`src/rtl/nx_node_data_arbiter_if.sv`:
```
// External request/response bundle for the node data arbiter.
// master = inbound message path, slave = arbiter.
//
// Handshake rules, for both channels:
//   A transfer happens on a rising clk edge where valid and ready are both high.
//   Request channel: the requester holds i_ext_* stable while i_ext_valid is high
//   until that edge. o_ext_ready never depends on i_ext_valid.
//   Response channel: o_ext_rsp_data is stable while o_ext_rsp_valid is high,
//   and the entry is popped on the edge where i_ext_rsp_ready is also high.
interface nx_node_data_arbiter_if;
  logic [9:0]  i_ext_addr;
  logic [31:0] i_ext_wr_data;
  logic [31:0] i_ext_wr_strb;
  logic        i_ext_rd_en;
  logic        i_ext_valid;
  logic        o_ext_ready;
  logic [31:0] o_ext_rsp_data;
  logic        o_ext_rsp_valid;
  logic        i_ext_rsp_ready;

  modport master (
    output i_ext_addr, i_ext_wr_data, i_ext_wr_strb, i_ext_rd_en, i_ext_valid,
    input  o_ext_ready, o_ext_rsp_data, o_ext_rsp_valid,
    output i_ext_rsp_ready
  );

  modport slave (
    input  i_ext_addr, i_ext_wr_data, i_ext_wr_strb, i_ext_rd_en, i_ext_valid,
    output o_ext_ready, o_ext_rsp_data, o_ext_rsp_valid,
    input  i_ext_rsp_ready
  );
endinterface

```
`src/rtl/nx_node_data_arbiter.sv`:
```
// Node data RAM arbiter: the execution core owns the RAM whenever it is active
// (it cannot stall), external requests fill idle cycles, and external read data
// comes back through a small response FIFO.
// Optional grant statistics are enabled with the macro NX_DATA_ARB_STATS_EN.
module nx_node_data_arbiter #(
  parameter int RSP_DEPTH    = 2,
  parameter int STARVE_LIMIT = 64
) (
  input  logic        i_clk,
  input  logic        i_rst,
  input  logic [9:0]  i_core_addr,
  input  logic [31:0] i_core_wr_data,
  input  logic [31:0] i_core_wr_strb,
  input  logic        i_core_rd_en,
  output logic [31:0] o_core_rd_data,
  nx_node_data_arbiter_if.slave ext,
  output logic [9:0]  o_ram_addr,
  output logic [31:0] o_ram_wr_data,
  output logic [31:0] o_ram_wr_strb,
  output logic        o_ram_rd_en,
  input  logic [31:0] i_ram_rd_data,
  output logic        o_starved
`ifdef NX_DATA_ARB_STATS_EN
  ,
  input  logic        i_stats_clear,
  output logic [15:0] o_core_grants,
  output logic [15:0] o_ext_grants
`endif
);

  localparam int CW = $clog2(RSP_DEPTH + 1);
  localparam int PW = (RSP_DEPTH > 1) ? $clog2(RSP_DEPTH) : 1;
  localparam int SW = $clog2(STARVE_LIMIT + 1);
  localparam logic [CW:0]   DEPTH_C = (CW + 1)'(RSP_DEPTH);
  localparam logic [SW-1:0] LIMIT_C = SW'(STARVE_LIMIT);

  logic          core_act;
  logic          credit_ok;
  logic          ext_fire;
  logic          rsp_inflight;
  logic          push;
  logic          pop;
  logic [CW:0]   occupancy;
  logic [31:0]   fifo_mem [RSP_DEPTH];
  logic [PW-1:0] wr_ptr;
  logic [PW-1:0] rd_ptr;
  logic [CW-1:0] fifo_count;
  logic [SW-1:0] starve_cnt;

  function automatic logic [PW-1:0] ptr_inc(input logic [PW-1:0] p);
    if (p == PW'(RSP_DEPTH - 1)) return '0;
    return p + 1'b1;
  endfunction

  // Grant decision: core wins outright; ext only gets a slot when the core is
  // idle and a response slot is reserved for a possible read.
  always_comb begin
    core_act        = i_core_rd_en || (|i_core_wr_strb);
    occupancy       = {{CW{1'b0}}, rsp_inflight} + {1'b0, fifo_count};
    credit_ok       = occupancy < DEPTH_C;
    ext.o_ext_ready = !core_act && credit_ok;
    ext_fire        = ext.i_ext_valid && ext.o_ext_ready;
    push            = rsp_inflight;
    pop             = (fifo_count != '0) && ext.i_ext_rsp_ready;
  end

  // RAM port mux: core inputs pass straight through, ext drives only on a handshake.
  always_comb begin
    o_ram_addr    = '0;
    o_ram_wr_data = '0;
    o_ram_wr_strb = '0;
    o_ram_rd_en   = 1'b0;
    if (core_act) begin
      o_ram_addr    = i_core_addr;
      o_ram_wr_data = i_core_wr_data;
      o_ram_wr_strb = i_core_wr_strb;
      o_ram_rd_en   = i_core_rd_en;
    end else if (ext_fire) begin
      o_ram_addr    = ext.i_ext_addr;
      o_ram_wr_data = ext.i_ext_wr_data;
      o_ram_wr_strb = ext.i_ext_rd_en ? 32'h0 : ext.i_ext_wr_strb;
      o_ram_rd_en   = ext.i_ext_rd_en;
    end
  end

  // The core keeps its own record of pending reads, so its data is a plain passthrough.
  assign o_core_rd_data = i_ram_rd_data;

  // Marks that the RAM returns an external read result on the next cycle.
  always_ff @(posedge i_clk or posedge i_rst) begin
    if (i_rst) rsp_inflight <= 1'b0;
    else       rsp_inflight <= ext_fire && ext.i_ext_rd_en;
  end

  // Response FIFO storage and pointers; the credit check keeps pushes from overflowing.
  always_ff @(posedge i_clk or posedge i_rst) begin
    if (i_rst) begin
      for (int i = 0; i < RSP_DEPTH; i++) fifo_mem[i] <= '0;
      wr_ptr     <= '0;
      rd_ptr     <= '0;
      fifo_count <= '0;
    end else begin
      if (push) begin
        fifo_mem[wr_ptr] <= i_ram_rd_data;
        wr_ptr           <= ptr_inc(wr_ptr);
      end
      if (pop) rd_ptr <= ptr_inc(rd_ptr);
      case ({push, pop})
        2'b10:   fifo_count <= fifo_count + 1'b1;
        2'b01:   fifo_count <= fifo_count - 1'b1;
        default: fifo_count <= fifo_count;
      endcase
    end
  end

  assign ext.o_ext_rsp_valid = (fifo_count != '0);
  assign ext.o_ext_rsp_data  = fifo_mem[rd_ptr];

  // Count consecutive blocked cycles of a waiting external request, saturating.
  always_ff @(posedge i_clk or posedge i_rst) begin
    if (i_rst)                            starve_cnt <= '0;
    else if (!ext.i_ext_valid || ext_fire) starve_cnt <= '0;
    else if (starve_cnt != LIMIT_C)       starve_cnt <= starve_cnt + 1'b1;
  end

  // Flag is decoded from the registered count, so it changes only on clock edges.
  assign o_starved = (starve_cnt == LIMIT_C);

`ifdef NX_DATA_ARB_STATS_EN
  // Saturating grant counters; clear overrides counting.
  always_ff @(posedge i_clk or posedge i_rst) begin
    if (i_rst) begin
      o_core_grants <= '0;
      o_ext_grants  <= '0;
    end else if (i_stats_clear) begin
      o_core_grants <= '0;
      o_ext_grants  <= '0;
    end else begin
      if (core_act && o_core_grants != 16'hFFFF) o_core_grants <= o_core_grants + 1'b1;
      if (ext_fire && o_ext_grants != 16'hFFFF)  o_ext_grants  <= o_ext_grants + 1'b1;
    end
  end
`endif

endmodule
```
`src/flat_wrapper.sv`:
```
// flat-port wrapper written by rule: the top's interface ports become plain ports
module nx_node_data_arbiter_flat 
#(
  parameter int RSP_DEPTH    = 2,
  parameter int STARVE_LIMIT = 64
)
  (i_clk, i_rst, i_core_addr, i_core_wr_data, i_core_wr_strb, i_core_rd_en, o_core_rd_data, o_ram_addr, o_ram_wr_data, o_ram_wr_strb, o_ram_rd_en, i_ram_rd_data, o_starved, ext_i_ext_addr, ext_i_ext_wr_data, ext_i_ext_wr_strb, ext_i_ext_rd_en, ext_i_ext_valid, ext_o_ext_ready, ext_o_ext_rsp_data, ext_o_ext_rsp_valid, ext_i_ext_rsp_ready);
  nx_node_data_arbiter_if ext_i ();
  input  logic i_clk;
  input  logic i_rst;
  input  logic [9:0] i_core_addr;
  input  logic [31:0] i_core_wr_data;
  input  logic [31:0] i_core_wr_strb;
  input  logic i_core_rd_en;
  output logic [31:0] o_core_rd_data;
  output logic [9:0] o_ram_addr;
  output logic [31:0] o_ram_wr_data;
  output logic [31:0] o_ram_wr_strb;
  output logic o_ram_rd_en;
  input  logic [31:0] i_ram_rd_data;
  output logic o_starved;
  input wire logic [$bits(ext_i.i_ext_addr)-1:0] ext_i_ext_addr;
  input wire logic [$bits(ext_i.i_ext_wr_data)-1:0] ext_i_ext_wr_data;
  input wire logic [$bits(ext_i.i_ext_wr_strb)-1:0] ext_i_ext_wr_strb;
  input wire logic [$bits(ext_i.i_ext_rd_en)-1:0] ext_i_ext_rd_en;
  input wire logic [$bits(ext_i.i_ext_valid)-1:0] ext_i_ext_valid;
  output wire logic [$bits(ext_i.o_ext_ready)-1:0] ext_o_ext_ready;
  output wire logic [$bits(ext_i.o_ext_rsp_data)-1:0] ext_o_ext_rsp_data;
  output wire logic [$bits(ext_i.o_ext_rsp_valid)-1:0] ext_o_ext_rsp_valid;
  input wire logic [$bits(ext_i.i_ext_rsp_ready)-1:0] ext_i_ext_rsp_ready;
  assign ext_i.i_ext_addr = ext_i_ext_addr;
  assign ext_i.i_ext_wr_data = ext_i_ext_wr_data;
  assign ext_i.i_ext_wr_strb = ext_i_ext_wr_strb;
  assign ext_i.i_ext_rd_en = ext_i_ext_rd_en;
  assign ext_i.i_ext_valid = ext_i_ext_valid;
  assign ext_o_ext_ready = ext_i.o_ext_ready;
  assign ext_o_ext_rsp_data = ext_i.o_ext_rsp_data;
  assign ext_o_ext_rsp_valid = ext_i.o_ext_rsp_valid;
  assign ext_i.i_ext_rsp_ready = ext_i_ext_rsp_ready;
  nx_node_data_arbiter #(.RSP_DEPTH(RSP_DEPTH), .STARVE_LIMIT(STARVE_LIMIT)) u_core (.i_clk(i_clk), .i_rst(i_rst), .i_core_addr(i_core_addr), .i_core_wr_data(i_core_wr_data), .i_core_wr_strb(i_core_wr_strb), .i_core_rd_en(i_core_rd_en), .o_core_rd_data(o_core_rd_data), .ext(ext_i), .o_ram_addr(o_ram_addr), .o_ram_wr_data(o_ram_wr_data), .o_ram_wr_strb(o_ram_wr_strb), .o_ram_rd_en(o_ram_rd_en), .i_ram_rd_data(i_ram_rd_data), .o_starved(o_starved));
endmodule
```
`config.mk`:
```
export PLATFORM = asap7
export DESIGN_NAME = nx_node_data_arbiter_flat
export DESIGN_NICKNAME = d
export VERILOG_FILES = /design/src/rtl/nx_node_data_arbiter_if.sv /design/src/rtl/nx_node_data_arbiter.sv /design/src/flat_wrapper.sv
export SDC_FILE = /design/constraint.sdc
export NUM_CORES = 1
export LEC_CHECK = 0
export ABC_CLOCK_PERIOD_IN_PS = 899
export BUFFER_PORTS_ARGS = -buffer_cell BUFx2_ASAP7_75t_R
export CAP_MARGIN = 20
export CORE_UTILIZATION = 46
export CORNER = WC
export DETAILED_ROUTE_END_ITERATION = 16
export GPL_TIMING_DRIVEN = 0
export PLACE_DENSITY = 0.84
export SKIP_LAST_GASP = 1
export SLEW_MARGIN = 20
export SYNTH_ARGS = -nofsm -noshare
export SYNTH_HDL_FRONTEND = slang
export SYNTH_SLANG_ARGS = --single-unit
```
`constraint.sdc`:
```
# times in ps, capacitances in fF
create_clock -name i_clk -period 899 [get_ports i_clk]
set_clock_uncertainty 20 [all_clocks]
set_input_delay 224.75 -clock i_clk [delete_from_list [all_inputs] [get_ports i_clk]]
set_output_delay 224.75 -clock i_clk [all_outputs]
set_load 1 [all_outputs]
```
# After elaboration in Yosys (flattened, before gate mapping)
# Index checks and enable logic that the tools add are counted.
# totals
in_bits	186
reg_bits	76
output_inout_bits	142
# op_classes
muxes	26
bitwise	2
reduce_logical	13
magnitude_cmp	4
eq_ne	4
n_addsub	6
# ops
cell	n
2-to-1 mux 32 bit	9
bitwise mux 64 bit	1
demux 32 bit (select 1 bit)	1
OR reduction 32 bit	1
2-to-1 mux 10 bit	2
2-to-1 mux 7 bit	2
2-to-1 mux 1 bit	10
adder 7 x 1 -> 7 bit, second input constant	1
equality test 7 bit, second input constant	1
!= test 7 bit, second input constant	1
nonzero test 2 bit	3
logical AND 1 bit	5
>= comparator 2 bit, second input constant	2
inverter 1 -> 2 bit	2
one-hot mux 2 bit (2 select lines)	1
adder 1 x 2 -> 3 bit	1
< comparator 3 x 2 -> 1 bit, second input constant	1
adder 1 bit, second input constant	2
adder 2 x 1 -> 2 bit, second input constant	1
equality test 2 x 1 -> 1 bit, second input constant	1
equality test 2 bit, second input constant	1
logical NOT 1 bit	2
logical OR 1 bit	2
< comparator 2 x 1 -> 1 bit, second input constant	1
subtractor 2 x 1 -> 2 bit, second input constant	1

# Depth between registers and ports, before layout
# Gate-level depths: netlist of run 1.
# depth
depth_word	7
depth_mapped	6
mapped_depth_nobuf	5

# Worst setup path after synthesis of run 1
# Ideal clock, no wire load.
# synth_timing
path_kind	input-to-output
start	input i_core_wr_strb[19]
end	output o_ram_wr_strb[10]
n_path_buf	1
arrival_ps	543.1
stages	6
setup_slack_ps	111.1
required_ps	654.2
cell_sequence	OR4x1 > OR5x1 > NOR3x2 > AND4x2 > BUFx6f > AO21x2
# synth_via
elab_chain_cells	7
# synth_lines
item	line_no	source
from (decl)	flat_wrapper.sv:13	input logic [31:0] i_core_wr_strb;
OR reduction 32 bit (*)	nx_node_data_arbiter.sv:58	core_act = i_core_rd_en || (|i_core_wr_strb);
logical OR 1 bit (*)	nx_node_data_arbiter.sv:58	
logical NOT 1 bit	nx_node_data_arbiter.sv:61	ext.o_ext_ready = !core_act && credit_ok;
logical AND 1 bit	nx_node_data_arbiter.sv:61	
logical AND 1 bit	nx_node_data_arbiter.sv:62	ext_fire = ext.i_ext_valid && ext.o_ext_ready;
2-to-1 mux 32 bit	nx_node_data_arbiter.sv:78	end else if (ext_fire) begin
2-to-1 mux 32 bit (*)	nx_node_data_arbiter.sv:73	if (core_act) begin
to (decl)	flat_wrapper.sv:18	output logic [31:0] o_ram_wr_strb;
# Mark *: on every way between the ends. The rest lies on a longest branch, timed or not.

# Worst setup path in the final report of run 1
# layout_timing
start	input i_core_wr_strb[12]
end	output o_ram_wr_strb[6]
# The elaborated chain is that of the path after synthesis.

==> results.tsv, run 1 <==
metric	value	unit
wirelength	2163	um
slew_headroom	0.5592	
drt-initial-drc-count	102	
root_buffer	BUFx4	
cts-hold-fix-buffers	0	
final.setup.tns	0	ps
m4_usage	0.08606	
startpoint	i_core_wr_strb[12]	
synth_top_area_share	0.4182	
cts_resized	0	
htreeDepth	3	
placement.io_buffers	327	
gp_routability_congestion	0.6843	
initial_core_util	0.4646	
layout-drive-gt1-share	0.6446	
cp.arrival	620	ps
n_antenna_cell	0	
cp.required	654	ps
synth_cell_types	28	
cap_violations	0	
dr.pass1.iters	4	
nFillCells	811	
postLayoutCoreUtil	0.6817	
min_period	864.7	ps
viasPerCell	6.486	
dieArea	202.7	um2
rsz0062_at_grt	false	
setup_violations	0	
worstMarginPinSlew	141.1	ps
cts_buffer_depth	2	
cp-start-kind	input pin	
ir_drop	0.7421	mV
clk_pin_slew	33	ps
syn_avg_cell_area	0.1378	um2
yosys_warnings	1	
worst_hold_path_type	reg2reg	
synth_ff_type	DFFASRHQNx1	
postCtsSetupBuffers	0	
synth_common_cells	NAND2x1 (101), OA21x2 (98), DFFASRHQNx1 (76)	
cts-buffers-inserted	9	
clkPwrFrac	0.271	
use_m2	0.2392	
p_seq_frac	0.234	
hp-start	u_core.fifo_mem[31]	
die-height	14.24	um
slew_viol_final	0	
async_flop_share	1.000	
switching_share	0.3555	
final_nets	1101	
die_w	14.24	um
use_m3	0.2512	
rows	45	
clock_sinks	76	
post_drt_wl_per_cell	2.142	um
syn_area	68.89	um2
critPathMaxFanout	10	
reg2reg_from	u_core.push	
grt_pass1_vias	6121	
end_kind	output port	
period_share	0.9618	
ios	328	
antenna_left	0	
status	finished, final reports clean	
grt_use_total	0.1278	
overflow	0	
crit_type	in2out	
finalHoldViolCount	0	
vias	6551	
grt_pass1_wl	3157	um
grt_max_degree	28	
syn_inst	500	
yosys-top-cells-area	DFFASRHQNx1 (42%), OA21x2 (15%), NAND2x1 (13%), AO22x2 (8.3%), BUFx2 (6.2%)	
grt-busiest-layer	M3	
yosysMostFrequentCell	NAND2x1	
clkLatencyLatePin	91	ps
syn2layout_area_growth	46.73	%
yosys_register_bits	76	
max_freq	1.156	GHz
power.density	1876	nW/um2
power_leakage	1162	nW
yosysSeqAreaShare	0.4182	
yosysTopAreaCell	DFFASRHQNx1	
cts_tree	done	
pwr-share-comb	0.495	
netSwitchingPower	0.06742	mW
drc	0	
hpwl	1830	um
coreArea	148.3	um2
p_int	0.1211	mW
## power by group through the flow
stage | Sequential [mW] | Clock [mW] | Combinational [mW]
floorplan | 0.0457 | 0 | 0.0514
global placement | 0.0458 | 0 | 0.0932
detailed placement | 0.0458 | 0 | 0.0942
CTS | 0.0444 | 0.0521 | 0.0944
global route | 0.0445 | 0.0547 | 0.0984
finish | 0.0444 | 0.0514 | 0.0938
## path summary, 6_finish.rpt
kind	endpoint	slack, ps	depth (start not counted)
max in group asynchronous	u_core.starve_cnt[0]	588	4
worst min-delay path	u_core.fifo_mem[31]	82	2
worst min register to register	u_core.fifo_mem[31]	82	2
worst max-delay path	o_ram_wr_strb[6]	34	8
min in group asynchronous	u_core.fifo_mem[43]	129	2
worst max register to register	u_core.fifo_mem[63]	475	5
## logic make-up (layout without fill, tap and decap cells)
family	after synthesis	after routing	share of synthesized area
buf+inv	107	452	0.09989
other cells	1	76	0.0006349
flops	76	76	0.4182
xor+xnor	5	5	0.01164
simple gates	132	132	0.1778
compound gates	179	179	0.2919
## cells in the final DEF, fill, tap and decap left out, drive strengths merged, types with 5 or more instances in the layout
master | netlist | layout
BUF | 66 | 408
TIEHI | 1 | 76
OA21 | 98 | 98
AO22 | 42 | 42
AO21 | 33 | 33
INV | 41 | 44
OR3 | 5 | 5
OR4 | 6 | 6
DFFASRHQN | 76 | 76
AND4 | 8 | 8
NAND2 | 101 | 101
## stage by stage
stage	std cells	total power [mW]	instance area, um2	setup slack (ps)	hold WS, ps
floorplan	575	0.09708	72.17	111.1	80.42
global placement	992	0.1389	98.63	36.79	82.08
detailed placement	994	0.1400	99.32	36.07	82.48
CTS	1010	0.1909	101.1	35.73	82.81
global route	1010	0.1975	101.1	27.55	84.67
finish	1010	0.1896	101.1	34.31	82.20
## area by class of cell
cell class,count,area [um2],share of cell area
tie,76,3.324,0.03289
sequential,76,28.81,0.2850
multi-input combinational,316,33.15,0.3280
clock buffer,13,1.545,0.01529
tap,90,2.624,0.02596
timing repair buffer,329,24.48,0.2422
clock inverter,3,0.2187,0.002164
buffer,66,5.088,0.05034
inverter,41,1.837,0.01817
## sequential cells by signal, summed over array words and instances (netlist names)
signal	cells
u_core.fifo_mem	64
u_core.starve_cnt	7
u_core.fifo_count	2
u_core.push	1
u_core.rd_ptr	1
u_core.wr_ptr	1
## critical path: stages
cell    delay, ps
BUFx2          25
OR4x1          61
OR5x1          91
NOR3x2         33
AND4x2         76
BUFx6f         41
AO21x2         36
BUFx2          29
## per-layer routing
| layer | vias up | wire length [um] | part of all wire |
|---|---|---|---|
| M1 | 2418 | - | - |
| M2 | 3313 | 612 | 0.28 |
| M3 | 611 | 995 | 0.46 |
| M4 | 205 | 376 | 0.17 |
| M5 | 2 | 177 | 0.082 |
| M6 | 2 | 0 | 0 |
| M7 | - | 1 | 0.00046 |
No activity file was read; power rests on OpenSTA's default activity.
==> inputs of run 2 (changes only) <==
--- a/config.mk
+++ b/config.mk
@@ -5,14 +5,15 @@
 export SDC_FILE = /design/constraint.sdc
 export NUM_CORES = 1
 export LEC_CHECK = 0
+export ABC_AREA = 1
 export ABC_CLOCK_PERIOD_IN_PS = 899
 export BUFFER_PORTS_ARGS = -buffer_cell BUFx2_ASAP7_75t_R
 export CAP_MARGIN = 20
-export CORE_UTILIZATION = 46
+export CORE_UTILIZATION = 48
 export CORNER = WC
 export DETAILED_ROUTE_END_ITERATION = 16
 export GPL_TIMING_DRIVEN = 0
-export PLACE_DENSITY = 0.84
+export PLACE_DENSITY = 0.86
 export SKIP_LAST_GASP = 1
 export SLEW_MARGIN = 20
 export SYNTH_ARGS = -nofsm -noshare
==> run 2 against run 1 <==
Against the previous run: area after synthesis rose by 15%; design area rose by 10%; clock power rose by 5.4%; power fell by 14%; register-to-register slack improved by 26 ps; sequential power rose by 5.4%; largest power group unchanged; highest routed layer is now M5.
==> results.tsv, run 2 <==
metric	value	unit
antenna_left	0	
vias	7141	
cts_buffer_depth	2	
rows	47	
initial_core_util	0.4885	
grt_max_degree	34	
m2_length	612	um
wirelength	2257	um
final.setup.tns	0	ps
die-height	14.86	um
cap_violations	0	
critPathMaxFanout	10	
root_buffer	BUFx4	
clk_pin_slew	34	ps
clkLatencyLatePin	90	ps
instances_no_fill	1187	
max_freq	1.251	GHz
min_period	799.6	ps
post_drt_wl_per_cell	1.901	um
drc	0	
cp.arrival	555	ps
overflow	0	
slew_headroom	0.5701	
worstMarginPinSlew	137.6	ps
cp.required	654	ps
htreeDepth	3	
path_buf_inv	5	
nFillCells	962	
final_nets	1275	
place_area	109.8	um2
period_share	0.8895	
wl_m3	1121	um
crit_chain	BUFx2, INVx1, AND4x1, NAND2x1, NOR2x2, INVx2, BUFx3, NAND2x1, OAI21x1, BUFx2	
syn_avg_cell_area	0.1175	um2
synth_top_area_share	0.3632	
yosysMostFrequentCell	INVx1	
top_register	u_core.fifo_mem	
coreArea	162.4	um2
grt_pass1_wl	3502	um
yosys_register_bits	76	
gp_routability_congestion	0.6463	
synth_cell_types	22	
worst_hold_slack	81.37	ps
synth_ff_type	DFFASRHQNx1	
async_flop_share	1.000	
viasPerCell	6.016	
n_antenna_cell	0	
yosys-top-cells-area	DFFASRHQNx1 (36%), OAI21x1 (11%), AO21x1 (10%), NOR2x1 (9.8%), NAND2x1 (9.6%)	
cts_tree	done	
clock_sinks	76	
setup_violations	0	
syn2layout_area_growth	40.75	%
syn_area	79.33	um2
cp-start-kind	input pin	
power_leakage	1259	nW
slew_viol_final	0	
final_area	111.7	um2
postCtsSetupBuffers	0	
top_regs	u_core.fifo_mem x64, u_core.starve_cnt x7, u_core.fifo_count x2	
syn_inst	675	
die_w	14.86	um
cts-buffers-inserted	9	
slowest_stage	AND4x1	
worst_hold_path_type	reg2reg	
yosys_warnings	1	
synth_common_cells	INVx1 (115), AO21x1 (95), NOR2x1 (89)	
grt_pass1_vias	7067	
drt-initial-drc-count	141	
status	finished, final reports clean	
postLayoutCoreUtil	0.6875	
finalHoldViolCount	0	
dr.pass1.iters	3	
final_common_cell	BUFx2	
dieArea	220.7	um2
cp_top_family	buffers and inverters	
m4_length	400	um
rsz0062_at_grt	false	
slowest_delay	56	ps
end_kind	output port	
cts_resized	0	
ir_drop	0.9142	mV
grt_use_total	0.1242	
mostFrequentLayoutCells	BUFx2 (387), INVx1 (114), AO21x1 (95), NOR2x1 (89), NAND2x1 (87)	
ios	328	
placement.io_buffers	326	
crit_type	in2out	
yosysSeqAreaShare	0.3632	
hpwl	1940	um
power.density	1467	nW/um2
layout-drive-gt1-share	0.3971	
yosysTopAreaCell	DFFASRHQNx1	
cts-hold-fix-buffers	0	
largest_register_ffs	64	
dp.cells	1172	
==> run 2: cells by family after synthesis <==
logic type                Yosys count  share of synthesized area
and+or+nand+nor                   226                     0.2538
DFF                                76                     0.3632
buffers and inverters             189                     0.1445
AOI/OAI and AO/OA                 175                     0.2218
other                               1                  0.0005514
xor gates and xnor gates            8                    0.01617
==> run 2: report_power, final <==
part | internal, mW | switching [mW] | leakage (nW) | total [mW]
Combinational | 0.0265 | 0.0354 | 1090 | 0.0629
Sequential | 0.0453 | 0.00130 | 138 | 0.0468
Clock | 0.0281 | 0.0261 | 32.8 | 0.0542
Total | 0.0999 | 0.0627 | 1260 | 0.164
==> run 2: metal layers <==
layer | track usage | up-vias | share of wire
M5 | 0.04164 | 0 | 0.054
M6 | 0 | 0 | 0
M2 | 0.2131 | 3553 | 0.27
M7 | 0 | - | 0
M3 | 0.2635 | 606 | 0.50
M4 | 0.08884 | 171 | 0.18
M1 | - | 2811 | -
==> run 2: final timing paths <==
| path | startpoint | endpoint | slack, ps | cells after the start |
|---|---|---|---|---|
| max | i_core_wr_strb[19] | o_ram_wr_data[22] | 99 | 10 |
| min | u_core.fifo_mem[53] | u_core.fifo_mem[53] | 81 | 2 |
| max reg2reg | u_core.push | u_core.fifo_mem[10] | 501 | 5 |
| min reg2reg | u_core.fifo_mem[53] | u_core.fifo_mem[53] | 81 | 2 |
| max in group asynchronous | i_rst | u_core.starve_cnt[1] | 650 | 3 |
| min in group asynchronous | i_rst | u_core.fifo_mem[43] | 123 | 2 |
==> run 2: area by class of cell <==
cell class                 instances  area (um2)  share of cell area
clock buffer                      13       1.677             0.01502
clock inverter                     2      0.1750            0.001567
multi-input combinational        409       39.02              0.3494
sequential                        76       28.81              0.2580
tap                               94       2.741             0.02455
timing repair buffer             328       24.41              0.2186
buffer                            73       6.371             0.05706
tie                               76       3.324             0.02977
inverter                         116       5.132             0.04596
==> run 2: tightest hold or removal path, cell delays in order (launching register included) <==
cell and delay, ps:
DFFASRHQNx1 81, INVx1 15, AO21x1 31
==> run 2: per-stage QoR <==
stage	total power [mW]	setup WS [ps]
after floorplan	0.08442	184.2
after global placement	0.1099	100.2
after detailed placement	0.1111	99.00
after CTS	0.1645	99.05
after global routing	0.1702	84.69
final	0.1638	99.35
==> inputs of run 3 (changes only) <==
--- a/config.mk
+++ b/config.mk
@@ -9,11 +9,12 @@
 export ABC_CLOCK_PERIOD_IN_PS = 899
 export BUFFER_PORTS_ARGS = -buffer_cell BUFx2_ASAP7_75t_R
 export CAP_MARGIN = 20
-export CORE_UTILIZATION = 48
+export CORE_UTILIZATION = 49
 export CORNER = WC
+export CTS_BUF_LIST = BUFx2_ASAP7_75t_R BUFx4_ASAP7_75t_R BUFx8_ASAP7_75t_R
 export DETAILED_ROUTE_END_ITERATION = 16
 export GPL_TIMING_DRIVEN = 0
-export PLACE_DENSITY = 0.86
+export PLACE_DENSITY = 0.88
 export SKIP_LAST_GASP = 1
 export SLEW_MARGIN = 20
 export SYNTH_ARGS = -nofsm -noshare
==> run 3 against run 2 <==
Against the previous run: via count up 0.20%; largest cell class unchanged; global-route usage up 0.15 points; sequential power about the same; sequential cell count unchanged; sequential share of layout area up 0.068 points.
==> results.tsv, run 3 (synthesis gave the netlist of run 2 again) <==
metric	value	unit
status	finished, final reports clean	
coreArea	157.6	um2
dieArea	216.8	um2
drc	0	
syn2layout_area_growth	40.38	%
period_share	0.8905	
cts-buffers-inserted	9	
placement.io_buffers	326	
cp.required	654	ps
ir_drop	0.6810	mV
min_period	800.6	ps
slew_viol_final	0	
largest_register_ffs	64	
die_w	14.72	um
postCtsSetupBuffers	0	
rows	46	
worst_hold_slack	81.65	ps
power_leakage	1253	nW
final_common_cell	BUFx2	
wirelength	2243	um
grt_pass1_wl	3403	um
root_buffer	BUFx4	
setup_violations	0	
cts-hold-fix-buffers	0	
layout-drive-gt1-share	0.3976	
gp_routability_congestion	0.6474	
final.setup.tns	0	ps
drt-initial-drc-count	133	
overflow	0	
n_antenna_cell	0	
cts_buffer_depth	2	
initial_core_util	0.5033	
postLayoutCoreUtil	0.7066	
regArea	28.81	um2
slew_headroom	0.5650	
grt_pass1_vias	7032	
nFillCells	869	
final_nets	1275	
viasPerCell	6.033	
cp-start-kind	input pin	
place_area	109.7	um2
vias	7155	
finalHoldViolCount	0	
antenna_left	0	
hpwl	1930	um
slowest_stage	BUFx12f	
grt_use_total	0.1258	
top_regs	u_core.fifo_mem x64, u_core.starve_cnt x7, u_core.fifo_count x2	
end_kind	output port	
top_register	u_core.fifo_mem	
die-height	14.72	um
worst_hold_path_type	reg2reg	
grt_max_degree	32	
clkLatencyLatePin	91	ps
cts_resized	0	
slowest_delay	40	ps
final_area	111.4	um2
max_freq	1.249	GHz
ios	328	
cp.arrival	556	ps
multiInputGateArea	39.02	um2
mostFrequentLayoutCells	BUFx2 (388), INVx1 (114), AO21x1 (95), NOR2x1 (89), NAND2x1 (87)	
post_drt_wl_per_cell	1.891	um
clk_pin_slew	33	ps
rsz0062_at_grt	false	
crit_chain	BUFx2, NOR2x1, NAND2x1, NOR2x1, NAND3x1, NOR2x2, NAND3x2, BUFx12f, BUFx12f, OAI21x1, BUFx2	
cap_violations	0	
clock_sinks	76	
htreeDepth	3	
dr.pass1.iters	4	
cts_tree	done	
worstMarginPinSlew	139.2	ps
power.density	1417	nW/um2
critPathMaxFanout	10	
crit_type	in2out	
-- run 3: path summary, 6_finish.rpt --
| kind | from | endpoint | slack [ps] | cells past startpoint |
|---|---|---|---|---|
| max in group asynchronous | i_rst | u_core.fifo_count[0] | 588 | 4 |
| min in group asynchronous | i_rst | u_core.fifo_mem[13] | 127 | 2 |
| hold reg to reg | u_core.fifo_mem[59] | u_core.fifo_mem[59] | 82 | 2 |
| setup / recovery | i_core_wr_strb[6] | o_ram_wr_strb[27] | 98 | 11 |
| setup reg to reg | u_core.push | u_core.fifo_mem[12] | 499 | 5 |
| hold / removal | u_core.fifo_mem[59] | u_core.fifo_mem[59] | 82 | 2 |
-- run 3: area by class of cell --
class                      count  share of cell area
multi-input combinational    409              0.3504
sequential                    76              0.2587
timing repair buffer         328              0.2192
buffer                        73             0.05721
inverter                     116             0.04609
tie                           76             0.02985
tap                           92             0.02409
clock buffer                  12             0.01205
clock inverter                 4            0.002488
-- run 3: stage by stage --
stage               setup slack [ps]  power, mW  instances
global route                   79.60     0.1635       1186
CTS                            99.51     0.1583       1186
floorplan                      184.2    0.08442        750
global placement               102.9     0.1099       1168
finish                         98.42     0.1578       1186
detailed placement             101.3     0.1110       1170
-- run 3: where the power goes --
part	switching (mW)	internal, mW	leakage (nW)
clock	0.0262	0.0220	26.3
combinational	0.0353	0.0265	1090
sequential	0.00131	0.0453	138
total	0.0628	0.0938	1250
-- run 3: worst max-delay path: cells and delay by family --
family,cells,cell delay [ps]
buf+inv,4,132
simple gates,6,172
compound gates,1,18
-- run 3: layer usage --
| layer | vias to the layer above | routed length, um | GRT usage |
|---|---|---|---|
| M6 | 0 | 0 | 0 |
| M7 | - | 0 | 0 |
| M2 | 3524 | 585 | 0.2140 |
| M1 | 2812 | - | - |
| M4 | 186 | 441 | 0.09950 |
| M3 | 633 | 1069 | 0.2609 |
| M5 | 0 | 146 | 0.04363 |
